## config.mk

```make
export PLATFORM = ihp-sg13g2
export DESIGN_NAME = serial_transmitter_flat
export DESIGN_NICKNAME = d
export VERILOG_FILES = /design/src/rtl/serial_transmitter_if.sv /design/src/rtl/serial_transmitter.sv /design/src/flat_wrapper.sv
export SDC_FILE = /design/constraint.sdc
export NUM_CORES = 1
export LEC_CHECK = 0
export BUFFER_PORTS_ARGS = -buffer_cell sg13g2_buf_4
export CAP_MARGIN = 20
export CELL_PAD_IN_SITES_DETAIL_PLACEMENT = 1
export CELL_PAD_IN_SITES_GLOBAL_PLACEMENT = 1
export CORE_UTILIZATION = 41
export CTS_CLUSTER_DIAMETER = 60
export DETAILED_ROUTE_END_ITERATION = 16
export GPL_ROUTABILITY_DRIVEN = 0
export GPL_TIMING_DRIVEN = 0
export MAX_ROUTING_LAYER = Metal4
export PLACE_DENSITY = 0.87
export SYNTH_ARGS = -nofsm -noshare
export SYNTH_HDL_FRONTEND = slang
export SYNTH_SLANG_ARGS = --single-unit
```

## constraint.sdc

```tcl
create_clock -name clk -period 0.9 [get_ports clk]
set_input_delay 0.18 -clock clk [delete_from_list [all_inputs] [get_ports clk]]
set_output_delay 0.18 -clock clk [all_outputs]
set_load 0.02 [all_outputs]
```

## src/rtl/serial_transmitter_if.sv

```systemverilog
`timescale 1ns/1ps
// Transmit-side handshake bundle for serial_transmitter.
// master: drives load/data_in, observes data_out/busy/charSent.
// slave : the transmitter itself (consumes load/data_in, drives line and status).
interface serial_transmitter_if #(
  parameter int DATA_BITS = 8
);
  logic                 load;
  logic [DATA_BITS-1:0] data_in;
  logic                 data_out;
  logic                 busy;
  logic                 charSent;

  modport master (
    output load,
    output data_in,
    input  data_out,
    input  busy,
    input  charSent
  );

  modport slave (
    input  load,
    input  data_in,
    output data_out,
    output busy,
    output charSent
  );
endinterface

```

## src/rtl/serial_transmitter.sv

```systemverilog
`timescale 1ns/1ps
// Async serial transmitter: start bit, DATA_BITS data bits LSB first, optional even parity, stop bit.
// Latency: line drops to the start bit on the same edge load is accepted; each bit lasts SAMPLES_PER_BIT cycles.
// Backpressure: load is only honoured in IDLE (busy=0); requests while busy are dropped, not queued.
// Ports: clk, reset (sync, active-high), tx (slave modport: load, data_in -> data_out, busy, charSent).
// Optional feature: define TX_PARITY_EN to insert an even-parity bit between the data and stop bits.
module serial_transmitter #(
  parameter int SAMPLES_PER_BIT = 16,
  parameter int DATA_BITS       = 8
) (
  input  logic                 clk,
  input  logic                 reset,
  serial_transmitter_if.slave  tx
);

  localparam int SW = (SAMPLES_PER_BIT > 1) ? $clog2(SAMPLES_PER_BIT) : 1;
  localparam int BW = (DATA_BITS > 1) ? $clog2(DATA_BITS) : 1;
  localparam logic [SW-1:0] SAMPLE_MAX = SW'(SAMPLES_PER_BIT - 1);
  localparam logic [BW-1:0] BIT_MAX    = BW'(DATA_BITS - 1);

  typedef enum logic [2:0] {
    IDLE,
    START,
    DATA,
`ifdef TX_PARITY_EN
    PARITY,
`endif
    STOP
  } state_t;

  state_t                state_q, state_d;
  logic [SW-1:0]         sample_count_q, sample_count_d;
  logic [BW-1:0]         bit_count_q, bit_count_d;
  logic [DATA_BITS-1:0]  shift_q, shift_d;
  logic                  data_out_q, data_out_d;
  logic                  busy_q, busy_d;
  logic                  char_sent_q, char_sent_d;
`ifdef TX_PARITY_EN
  // Parity is taken from the character at load time, since the shift register is consumed as bits go out.
  logic                  parity_q, parity_d;
`endif

  logic sample_wrap;

  always_comb begin
    state_d        = state_q;
    sample_count_d = sample_count_q;
    bit_count_d    = bit_count_q;
    shift_d        = shift_q;
    data_out_d     = data_out_q;
    busy_d         = busy_q;
    char_sent_d    = 1'b0;
`ifdef TX_PARITY_EN
    parity_d       = parity_q;
`endif

    sample_wrap = (sample_count_q == SAMPLE_MAX);

    // Outside IDLE the sample counter free-runs and wraps once per bit period.
    if (state_q != IDLE) begin
      sample_count_d = sample_wrap ? '0 : sample_count_q + 1'b1;
    end

    case (state_q)
      IDLE: begin
        data_out_d = 1'b1;
        busy_d     = 1'b0;
        if (tx.load) begin
          shift_d        = tx.data_in;
`ifdef TX_PARITY_EN
          parity_d       = ^tx.data_in;
`endif
          sample_count_d = '0;
          bit_count_d    = '0;
          state_d        = START;
          // Registered output: the start bit appears on the accepting edge itself.
          data_out_d     = 1'b0;
          busy_d         = 1'b1;
        end
      end

      START: begin
        if (sample_wrap) begin
          state_d    = DATA;
          data_out_d = shift_q[0];
        end
      end

      DATA: begin
        if (sample_wrap) begin
          shift_d     = shift_q >> 1;
          bit_count_d = bit_count_q + 1'b1;
          data_out_d  = shift_d[0];
          if (bit_count_q == BIT_MAX) begin
            bit_count_d = '0;
`ifdef TX_PARITY_EN
            state_d     = PARITY;
            data_out_d  = parity_q;
`else
            state_d     = STOP;
            data_out_d  = 1'b1;
`endif
          end
        end
      end

`ifdef TX_PARITY_EN
      PARITY: begin
        if (sample_wrap) begin
          state_d    = STOP;
          data_out_d = 1'b1;
        end
      end
`endif

      STOP: begin
        if (sample_wrap) begin
          state_d     = IDLE;
          busy_d      = 1'b0;
          char_sent_d = 1'b1;
          data_out_d  = 1'b1;
        end
      end

      default: begin
        state_d    = IDLE;
        data_out_d = 1'b1;
        busy_d     = 1'b0;
      end
    endcase
  end

  // Reset has priority over everything, so a load in the reset cycle is dropped.
  always_ff @(posedge clk) begin
    if (reset) begin
      state_q        <= IDLE;
      sample_count_q <= '0;
      bit_count_q    <= '0;
      shift_q        <= '0;
      data_out_q     <= 1'b1;
      busy_q         <= 1'b0;
      char_sent_q    <= 1'b0;
`ifdef TX_PARITY_EN
      parity_q       <= 1'b0;
`endif
    end else begin
      state_q        <= state_d;
      sample_count_q <= sample_count_d;
      bit_count_q    <= bit_count_d;
      shift_q        <= shift_d;
      data_out_q     <= data_out_d;
      busy_q         <= busy_d;
      char_sent_q    <= char_sent_d;
`ifdef TX_PARITY_EN
      parity_q       <= parity_d;
`endif
    end
  end

  assign tx.data_out = data_out_q;
  assign tx.busy     = busy_q;
  assign tx.charSent = char_sent_q;

endmodule

```

## src/flat_wrapper.sv

```systemverilog
// flat-port wrapper written by rule: the top's interface ports become plain ports
module serial_transmitter_flat 
#(
  parameter int SAMPLES_PER_BIT = 16,
  parameter int DATA_BITS       = 8
)
  (clk, reset, tx_load, tx_data_in, tx_data_out, tx_busy, tx_charSent);
  serial_transmitter_if #(.DATA_BITS(DATA_BITS)) tx_i ();
  input  logic clk;
  input  logic reset;
  input wire logic [$bits(tx_i.load)-1:0] tx_load;
  input wire logic [$bits(tx_i.data_in)-1:0] tx_data_in;
  output wire logic [$bits(tx_i.data_out)-1:0] tx_data_out;
  output wire logic [$bits(tx_i.busy)-1:0] tx_busy;
  output wire logic [$bits(tx_i.charSent)-1:0] tx_charSent;
  assign tx_i.load = tx_load;
  assign tx_i.data_in = tx_data_in;
  assign tx_data_out = tx_i.data_out;
  assign tx_busy = tx_i.busy;
  assign tx_charSent = tx_i.charSent;
  serial_transmitter #(.SAMPLES_PER_BIT(SAMPLES_PER_BIT), .DATA_BITS(DATA_BITS)) u_core (.clk(clk), .reset(reset), .tx(tx_i));
endmodule
```

==> results of run 1 <==
flip-flops by register name, indices dropped and copies added, names as in the netlist:
register and count:
u_core.shift_q 8, u_core.sample_count_q 4, u_core.bit_count_q 3, u_core.state_q 2
u_core.tx.busy 1, u_core.tx.charSent 1, u_core.tx.data_out 1
area by class of cell:
cell class / instances / area [um^2]
Buffer: 4 / 61.7
Clock buffer: 8 / 94.3
Fill cell: 332 / 1810
Inverter: 3 / 16.3
Multi-Input combinational cell: 91 / 1000
Sequential cell: 20 / 991
Tie cell: 20 / 145
Timing Repair Buffer: 52 / 611
worst reg2reg max path, stage by stage, from the launching register on:
cell and delay (ps):
dfrbpq_2 210, and4_1 220, buf_8 110, nand2_2 130, a221oi_1 260, nor3_2 70
layout by cell type, fill, tap and decap left out, types with 2 or more instances in the layout:
master,count
buf_1,33
nor2b_1,5
buf_4,20
a21oi_2,4
nor2b_2,4
nand3b_1,2
and2_1,7
nand2_2,2
nor2_1,7
dfrbpq_1,14
nor2_2,2
nand2_1,5
dfrbpq_2,6
xnor2_1,2
a21oi_1,8
buf_2,3
nand2b_1,3
or2_1,2
o21ai_1,3
nand3_1,5
inv_1,3
tiehi,20
a221oi_1,8
a21o_1,2
nor3_2,7
nor3_1,4
buf_8,7
nand4_1,2
through the flow:
| step | setup TNS [ps] | cells | instance area [um^2] | power, uW | utilization, % |
|---|---|---|---|---|---|
| global route | -3410 | 198 | 2920 | 2040 | 61.7 |
| floorplan | 0 | 141 | 2150 | 1370 | - |
| global placement | -995 | 153 | 2320 | 1420 | 49.0 |
| CTS | -1040 | 185 | 2750 | 1920 | 58.1 |
| detailed placement | -6770 | 160 | 2370 | 1430 | 50.1 |
| finish | -2510 | 198 | 2920 | 1970 | 61.7 |
per-layer routing:
| metal | part of all wire, % | vias to the layer above | GRT usage [%] |
|---|---|---|---|
| Metal5 | 0 | - | - |
| Metal4 | 8.5 | 0 | 0.581 |
| Metal3 | 35 | 69 | 8.38 |
| Metal2 | 56 | 640 | 21.7 |
| Metal1 | - | 579 | - |
what timing repair did:
action | CTS | global route
setup endpoints to repair | 20 | 19
setup buffers | 20 | 16
gates resized for setup | 30 | 17
pin swaps | 14 | 18
hold endpoints to repair | 0 | 0
cloned | 0 | 0
report_power, final:
part | total, uW | internal, uW | switching (uW)
registers | 1270 | 1250 | 18.4
clock network | 466 | 242 | 224
logic | 234 | 117 | 117
kinds of logic after synthesis:
family                 synth area share (%)
buffers and inverters                  6.15
flip-flops                             48.8
XOR/XNOR                               1.45
AO/OA/AOI/OAI                          14.4
other                                 0.362
AND/OR/NAND/NOR                        28.8
path summary, 6_finish.rpt:
path	start	endpoint	cells past startpoint	slack (ps)
min reg2reg	u_core.shift_q[7]	u_core.shift_q[7]	2	310
min	reset	u_core.bit_count_q[0]	2	180
max	u_core.sample_count_q[3]	u_core.shift_q[5]	5	-220
max reg2reg	u_core.sample_count_q[3]	u_core.shift_q[5]	5	-220
==> flow_metrics.env, run 1 <==
export IMPL_syn_area_per_cell_um2=16.4
export IMPL_ys_warnings_count=1
export IMPL_setup_viol=19
export IMPL_slew_headroom_pct=89.4
export IMPL_crit_path_max_incr_delay_ps=260
export IMPL_clockBufferDepth=2
export IMPL_clock_latency_ps=200
export IMPL_antenna_found_initial=0
export IMPL_num_tap_cells=0
export IMPL_synth_area_top_cells="dfrbpq_1 (49%), a221oi_1 (5.8%), a21oi_1 (5.4%)"
export IMPL_synth_seq_cells=20
export IMPL_worstPathRequired_ps=970
export IMPL_area_growth_pct=45.6
export IMPL_grt_setup_unrepaired="true"
export IMPL_slew_violations=0
export IMPL_avgRoutedWirePerCell_um=31.2
export IMPL_max_vdd_ir_drop_uv=3370
export IMPL_cts_root_buf="buf_4"
export IMPL_dr_wl_metal4_um=528
export IMPL_dp_hpwl_um=3030
export IMPL_arrival_ps=1190
export IMPL_cp_max_fo=8
export IMPL_power_density_nw_per_um2=673
export IMPL_clk_pin_slew_ps=50
export IMPL_end_kind="flop"
export IMPL_netlist_instances=122
export IMPL_grt_max_degree=9
export IMPL_routed_wl_um=6180
export IMPL_seq_area_frac_synth_pct=48.8
export IMPL_min_path_type="in2reg"
export IMPL_initial_core_util_pct=42.4
export IMPL_status="finished with violations"
export IMPL_grt_pass1_vias=1195
export IMPL_crit_type="reg2reg"
export IMPL_whs_ps=175
export IMPL_dieArea_um2=11000
export IMPL_drive_above_1_share_pct=30.3
export IMPL_drc=0
export IMPL_maxCapViolations=0
export IMPL_cts_sinks=20
export IMPL_final_nets=208
export IMPL_max_freq_mhz=890
export IMPL_vias=1288
export IMPL_synth_cell_area_um2=2010
export IMPL_htree_levels=2
export IMPL_rows=18
export IMPL_yosys_top_cells_count="dfrbpq_1 (20), a21oi_1 (12), nor3_1 (11)"
export IMPL_synth_most_common_cell="dfrbpq_1"
export IMPL_synth_top_area_share_pct=48.8
export IMPL_first_iter_violations=99
export IMPL_yosysUniqueCellTypes=28
export IMPL_fin_crit_sh_pct=125
export IMPL_grt_first_pass_wirelength_um=8410
export IMPL_gr_usage_all_layers_pct=10.0
export IMPL_cp_buffers_inverters=1
export IMPL_crit_path_start_kind="flop"
export IMPL_fp_dieW_um=105
export IMPL_violations="negative setup slack"
export IMPL_pin_count=14
export IMPL_crit_chain="and4_1, buf_8, nand2_2, a221oi_1, nor3_2"
export IMPL_slowest_stage="a221oi_1"
export IMPL_vias_per_cell=6.51
export IMPL_synth_main_ff_cell="dfrbpq_1"
export IMPL_setup_ws_ps=-224
export IMPL_wl_metal2_um=3480
export IMPL_fin_crit_ps=1120
export IMPL_synth_largest_area_cell="dfrbpq_1"
export IMPL_power_leakage_uw=0.108
export IMPL_wl_metal3_um=2180
export IMPL_cp_top_family="simple AND/OR/NAND/NOR gates"
export IMPL_detail_route_antenna_nets=0
export IMPL_diodes=0
export IMPL_worstMarginPinSlew_ps=265
export IMPL_drt_pass1_iterations=4
export IMPL_cts_tree="done"
export IMPL_cts_buffers=5
export IMPL_die_h_um=105
export IMPL_io_buffer_count=12
export IMPL_fin_skew_ps=6.68
export IMPL_gr_total_overflow=0
export IMPL_place_ws_ps=-562
export IMPL_drv_fanout=0
export IMPL_hold_violations=0
export IMPL_core_area_um2=4740
export IMPL_postCtsHoldBufs=0
Note: power is estimated with default switching activity, not from simulation.
==> run 2, diff against run 1 <==
--- a/config.mk
+++ b/config.mk
@@ -15,7 +15,7 @@
 export GPL_ROUTABILITY_DRIVEN = 0
 export GPL_TIMING_DRIVEN = 0
 export MAX_ROUTING_LAYER = Metal4
-export PLACE_DENSITY = 0.87
+export PLACE_DENSITY = 0.86
 export SYNTH_ARGS = -nofsm -noshare
 export SYNTH_HDL_FRONTEND = slang
 export SYNTH_SLANG_ARGS = --single-unit
==> run 2 against run 1 <==
Against the previous run: the flow still finishes with violations (negative setup slack); maximum frequency grew 7.7%; combinational power grew 4%; clock power is essentially flat; total power grew 0.43%; non-clock buffer count grew 4; via count shrank 1.6%; final cell count grew 2.0%; sequential power is essentially flat; register-to-register slack gained 80 ps; largest cell class unchanged; highest routed layer unchanged.
==> flow_metrics.env, run 2 (synthesized netlist as in run 1, its figures left out) <==
export IMPL_status="finished with violations"
export IMPL_violations="negative setup slack"
export IMPL_crit_path_start_kind="flop"
export IMPL_fill_cells=322
export IMPL_antenna_found_initial=0
export IMPL_final_cell_mix="buf_1 (35), tiehi (20), buf_4 (17)"
export IMPL_gr_total_overflow=0
export IMPL_detail_route_antenna_nets=0
export IMPL_clk_pin_slew_ps=50
export IMPL_cts_tree="done"
export IMPL_dieArea_um2=11000
export IMPL_p_seq_share_pct=64.0
export IMPL_clock_latency_ps=190
export IMPL_setup_viol=16
export IMPL_vias_per_cell=6.28
export IMPL_p_sw_share_pct=18.3
export IMPL_p_int_uw=1610
export IMPL_drive_above_1_share_pct=31.2
export IMPL_slew_headroom_pct=90.8
export IMPL_fin_crit_sh_pct=116
export IMPL_regMostFlops="u_core.shift_q"
export IMPL_num_tap_cells=0
export IMPL_reg2reg_depth=7
export IMPL_io_buffer_count=12
export IMPL_cts_sinks=20
export IMPL_grt_pass1_vias=1298
export IMPL_placed_area_um2=2370
export IMPL_arrival_ps=1100
export IMPL_cts_buffers=5
export IMPL_drt_pass1_iterations=4
export IMPL_power_density_nw_per_um2=669
export IMPL_avgRoutedWirePerCell_um=30.4
export IMPL_cts_root_buf="buf_4"
export IMPL_grt_first_pass_wirelength_um=8630
export IMPL_multi_input_comb_area_um2=1010
export IMPL_power_leakage_uw=0.107
export IMPL_grt_max_degree=9
export IMPL_setup_ws_ps=-144
export IMPL_grt_setup_unrepaired="true"
export IMPL_cp_max_fo=5
export IMPL_rows=18
export IMPL_fin_crit_ps=1040
export IMPL_worstPathRequired_ps=960
export IMPL_whs_ps=179
export IMPL_clock_power_share_pct=23.7
export IMPL_routed_wl_um=6150
export IMPL_gr_usage_all_layers_pct=10.1
export IMPL_place_ws_ps=-554
export IMPL_fp_dieW_um=105
export IMPL_fin_skew_ps=7.64
export IMPL_seq_area_um2=991
export IMPL_first_iter_violations=122
export IMPL_power_frac_comb_pct=12.3
export IMPL_p_switching_uw=361
export IMPL_min_path_cells=3
export IMPL_worstMarginPinSlew_ps=231
export IMPL_final_setup_tns_ps=-1220
export IMPL_final_common_cell="buf_1"
export IMPL_crit_type="reg2reg"
export IMPL_area_growth_pct=47.0
export IMPL_drc=0
export IMPL_maxCapViolations=0
export IMPL_top_regs="u_core.shift_q: 8 flops, u_core.sample_count_q: 4 flops, u_core.bit_count_q: 3 flops"
export IMPL_diodes=0
export IMPL_final_nets=212
export IMPL_core_area_um2=4740
export IMPL_slew_violations=0
export IMPL_vias=1268
export IMPL_die_h_um=105
export IMPL_hold_violations=0
export IMPL_max_vdd_ir_drop_uv=4750
export IMPL_fin_area_um2=2950
export IMPL_drv_fanout=0
export IMPL_end_kind="flop"
export IMPL_dp_hpwl_um=3100
export IMPL_max_freq_mhz=958
export IMPL_clockBufferDepth=2
export IMPL_htree_levels=2
export IMPL_pin_count=14
export IMPL_largest_reg_flops=8
export IMPL_min_path_type="in2reg"
export IMPL_initial_core_util_pct=42.4
## run 2: layout make-up
class / count / area share, %
Multi-Input combinational cell: 91 / 34.1
Sequential cell: 20 / 33.6
Timing Repair Buffer: 56 / 21.5
Tie cell: 20 / 4.92
Clock buffer: 8 / 3.20
Buffer: 4 / 2.09
Inverter: 3 / 0.554
## run 2: final timing paths
kind	from	endpoint	slack [ps]
setup / recovery	u_core.state_q[0]	u_core.shift_q[0]	-140
hold / removal	tx_data_in[7]	u_core.shift_q[7]	180
setup reg to reg	u_core.state_q[0]	u_core.shift_q[0]	-140
hold reg to reg	u_core.shift_q[2]	u_core.shift_q[2]	310
## run 2: routing by layer
layer   vias up  routed length (um)  track usage, %
Metal5        -                   0               -
Metal4        0                 509           0.715
Metal3       65                2200            9.15
Metal2      617                3440            20.9
Metal1      586                   -               -
## run 2: per-stage QoR
step | util (%) | power [uW] | std cells
floorplan | - | 1370 | 141
global route | 62.3 | 2050 | 202
finish | 62.3 | 1970 | 202
detailed placement | 50.1 | 1430 | 160
CTS | 58.8 | 1930 | 192
global placement | 49.0 | 1420 | 153
## run 2: critical path: stages, from the launching register on
cell and delay, ps:
dfrbpq_2 200, buf_8 80, nor2_2 90, buf_2 110, a22oi_1 100, buf_2 130, nor2b_1 90, nor3_1 100
## run 2: repair_timing
item                                    CTS  global route
hold buffers                              0             0
endpoints found under the setup margin   19            20
pin swaps                                17            21
resized for setup                        31            22
endpoints found under the hold margin     0             0
setup buffers                            29            15
## run 2: power groups by stage
stage	logic [uW]	registers (uW)	clock network, uW
6_report	243	1260	468
5_1_grt	263	1260	521
4_1_cts	199	1260	467
3_5_place_dp	153	1280	0
3_3_place_gp	142	1270	0
2_1_floorplan	89.6	1280	0
==> run 3, diff against run 2 <==
--- a/config.mk
+++ b/config.mk
@@ -16,6 +16,7 @@
 export GPL_TIMING_DRIVEN = 0
 export MAX_ROUTING_LAYER = Metal4
 export PLACE_DENSITY = 0.86
+export SKIP_LAST_GASP = 1
 export SYNTH_ARGS = -nofsm -noshare
 export SYNTH_HDL_FRONTEND = slang
 export SYNTH_SLANG_ARGS = --single-unit
==> run 3 against run 2 <==
Against the previous run: the flow still finishes with violations (negative setup slack); combinational power is essentially flat; sequential cell count is the same; sequential power is essentially flat; critical path type unchanged.
==> flow_metrics.env, run 3 (synthesized netlist as in run 1, its figures left out) <==
export IMPL_num_tap_cells=0
export IMPL_gr_usage_all_layers_pct=10.1
export IMPL_end_kind="flop"
export IMPL_grt_max_degree=9
export IMPL_grt_first_pass_wirelength_um=8630
export IMPL_rrSetupSlack_ps=-150
export IMPL_min_path_cells=2
export IMPL_maxCapViolations=0
export IMPL_dp_cells=160
export IMPL_hp_start="reset"
export IMPL_final_nets=212
export IMPL_detail_route_antenna_nets=0
export IMPL_min_path_type="in2reg"
export IMPL_slew_violations=0
export IMPL_drv_fanout=0
export IMPL_final_cell_mix="buf_1 (35), tiehi (20), buf_4 (17)"
export IMPL_io_buffer_count=12
export IMPL_cts_buffers=5
export IMPL_fin_skew_ps=5.12
export IMPL_htree_levels=2
export IMPL_core_area_um2=4740
export IMPL_final_common_cell="buf_1"
export IMPL_area_growth_pct=46.7
export IMPL_grt_pass1_vias=1298
export IMPL_rows=18
export IMPL_routed_wl_um=6070
export IMPL_r2r_start="u_core.state_q[0]"
export IMPL_largest_reg_flops=8
export IMPL_setup_viol=16
export IMPL_worstPathRequired_ps=960
export IMPL_drt_pass1_iterations=4
export IMPL_first_iter_violations=100
export IMPL_gr_total_overflow=0
export IMPL_top_regs="u_core.shift_q: 8 flops, u_core.sample_count_q: 4 flops, u_core.bit_count_q: 3 flops"
export IMPL_reg2reg_depth=7
export IMPL_avgRoutedWirePerCell_um=30.1
export IMPL_cp_max_fo=5
export IMPL_cts_root_buf="buf_4"
export IMPL_initial_core_util_pct=42.4
export IMPL_power_density_nw_per_um2=668
export IMPL_regMostFlops="u_core.shift_q"
export IMPL_fin_cells=202
export IMPL_dieArea_um2=11000
export IMPL_crit_path_start_kind="flop"
export IMPL_fin_crit_sh_pct=117
export IMPL_clk_pin_slew_ps=50
export IMPL_rr_endpoint="u_core.shift_q[0]"
export IMPL_antenna_found_initial=0
export IMPL_whs_endpoint="u_core.shift_q[2]"
export IMPL_clockBufferDepth=2
export IMPL_diodes=0
export IMPL_dp_hpwl_um=3100
export IMPL_drive_above_1_share_pct=30.7
export IMPL_slew_headroom_pct=91.0
export IMPL_fp_dieW_um=105
export IMPL_drc=0
export IMPL_power_leakage_uw=0.108
export IMPL_max_vdd_ir_drop_uv=13400
export IMPL_power_uw=1970
export IMPL_cts_tree="done"
export IMPL_vias=1263
export IMPL_clock_latency_ps=190
export IMPL_die_h_um=105
export IMPL_setup_ws_ps=-151
export IMPL_fin_crit_ps=1050
export IMPL_crit_type="reg2reg"
export IMPL_worstMarginPinSlew_ps=226
export IMPL_cts_sinks=20
export IMPL_max_freq_mhz=952
export IMPL_status="finished with violations"
export IMPL_hold_violations=0
export IMPL_arrival_ps=1110
export IMPL_violations="negative setup slack"
export IMPL_grt_setup_unrepaired="true"
export IMPL_vias_per_cell=6.25
export IMPL_pin_count=14
[run 3: cell count changes in the layout (fill, tap and decap cells not counted)]
cell	change
a21oi_1	+1
a21oi_2	-1
[run 3: stage by stage]
stage	setup slack (ps)	TNS, ps	instance area, um^2	hold slack [ps]	utilization [%]
5_1_grt	-233	-2290	2940	186	62.2
4_1_cts	-125	-1170	2790	165	58.8
2_1_floorplan	5.66	0	2150	276	-
6_report	-151	-1320	2940	172	62.2
3_5_place_dp	-554	-6450	2370	294	50.1
3_3_place_gp	-136	-1040	2320	287	49.0
[run 3: layout make-up]
cell class              instances  area (um^2)
plain buffers                   4         61.7
repair buffers                 56          635
fillers                       320         1790
clock buffers                   8         94.3
inverters                       3         16.3
tie cells                      20          145
multi-input cells              91         1000
flip-flops and latches         20          991
[run 3: report_power, final]
group          internal [uW]  switching, uW
logic                    125            119
clock network            242            219
registers               1250           15.4
total                   1610            353
[run 3: worst max path at each step]
stage,slack [ps],startpoint,to,depth (start not counted)
CTS,-120,u_core.state_q[0],u_core.shift_q[6],8
floorplan,6,u_core.sample_count_q[2],u_core.shift_q[1],5
global placement,-140,u_core.sample_count_q[1],u_core.shift_q[6],5
finish,-150,u_core.state_q[0],u_core.shift_q[0],7
detailed placement,-550,u_core.state_q[1],u_core.shift_q[0],8
global route,-230,u_core.state_q[0],u_core.shift_q[0],7
[run 3: critical path, stage by stage (launching register included)]
cell and delay, ps:
dfrbpq_2 200, buf_8 90, nor2_2 90, buf_2 110, a22oi_1 120, buf_2 130, nor2b_1 80, nor3_1 100
[run 3: repair_timing]
action	in CTS	in global routing
pin swaps	17	20
gates resized for setup	31	21
setup buffers	29	15
hold buffers	0	0
endpoints found under the setup margin	19	20
[run 3: routing by layer]
metal | GRT usage, % | part of all wire [%] | wire [um]
Metal4 | 0.715 | 7.1 | 429
Metal2 | 20.9 | 58 | 3490
Metal3 | 9.15 | 35 | 2150
Metal5 | - | 0 | 0
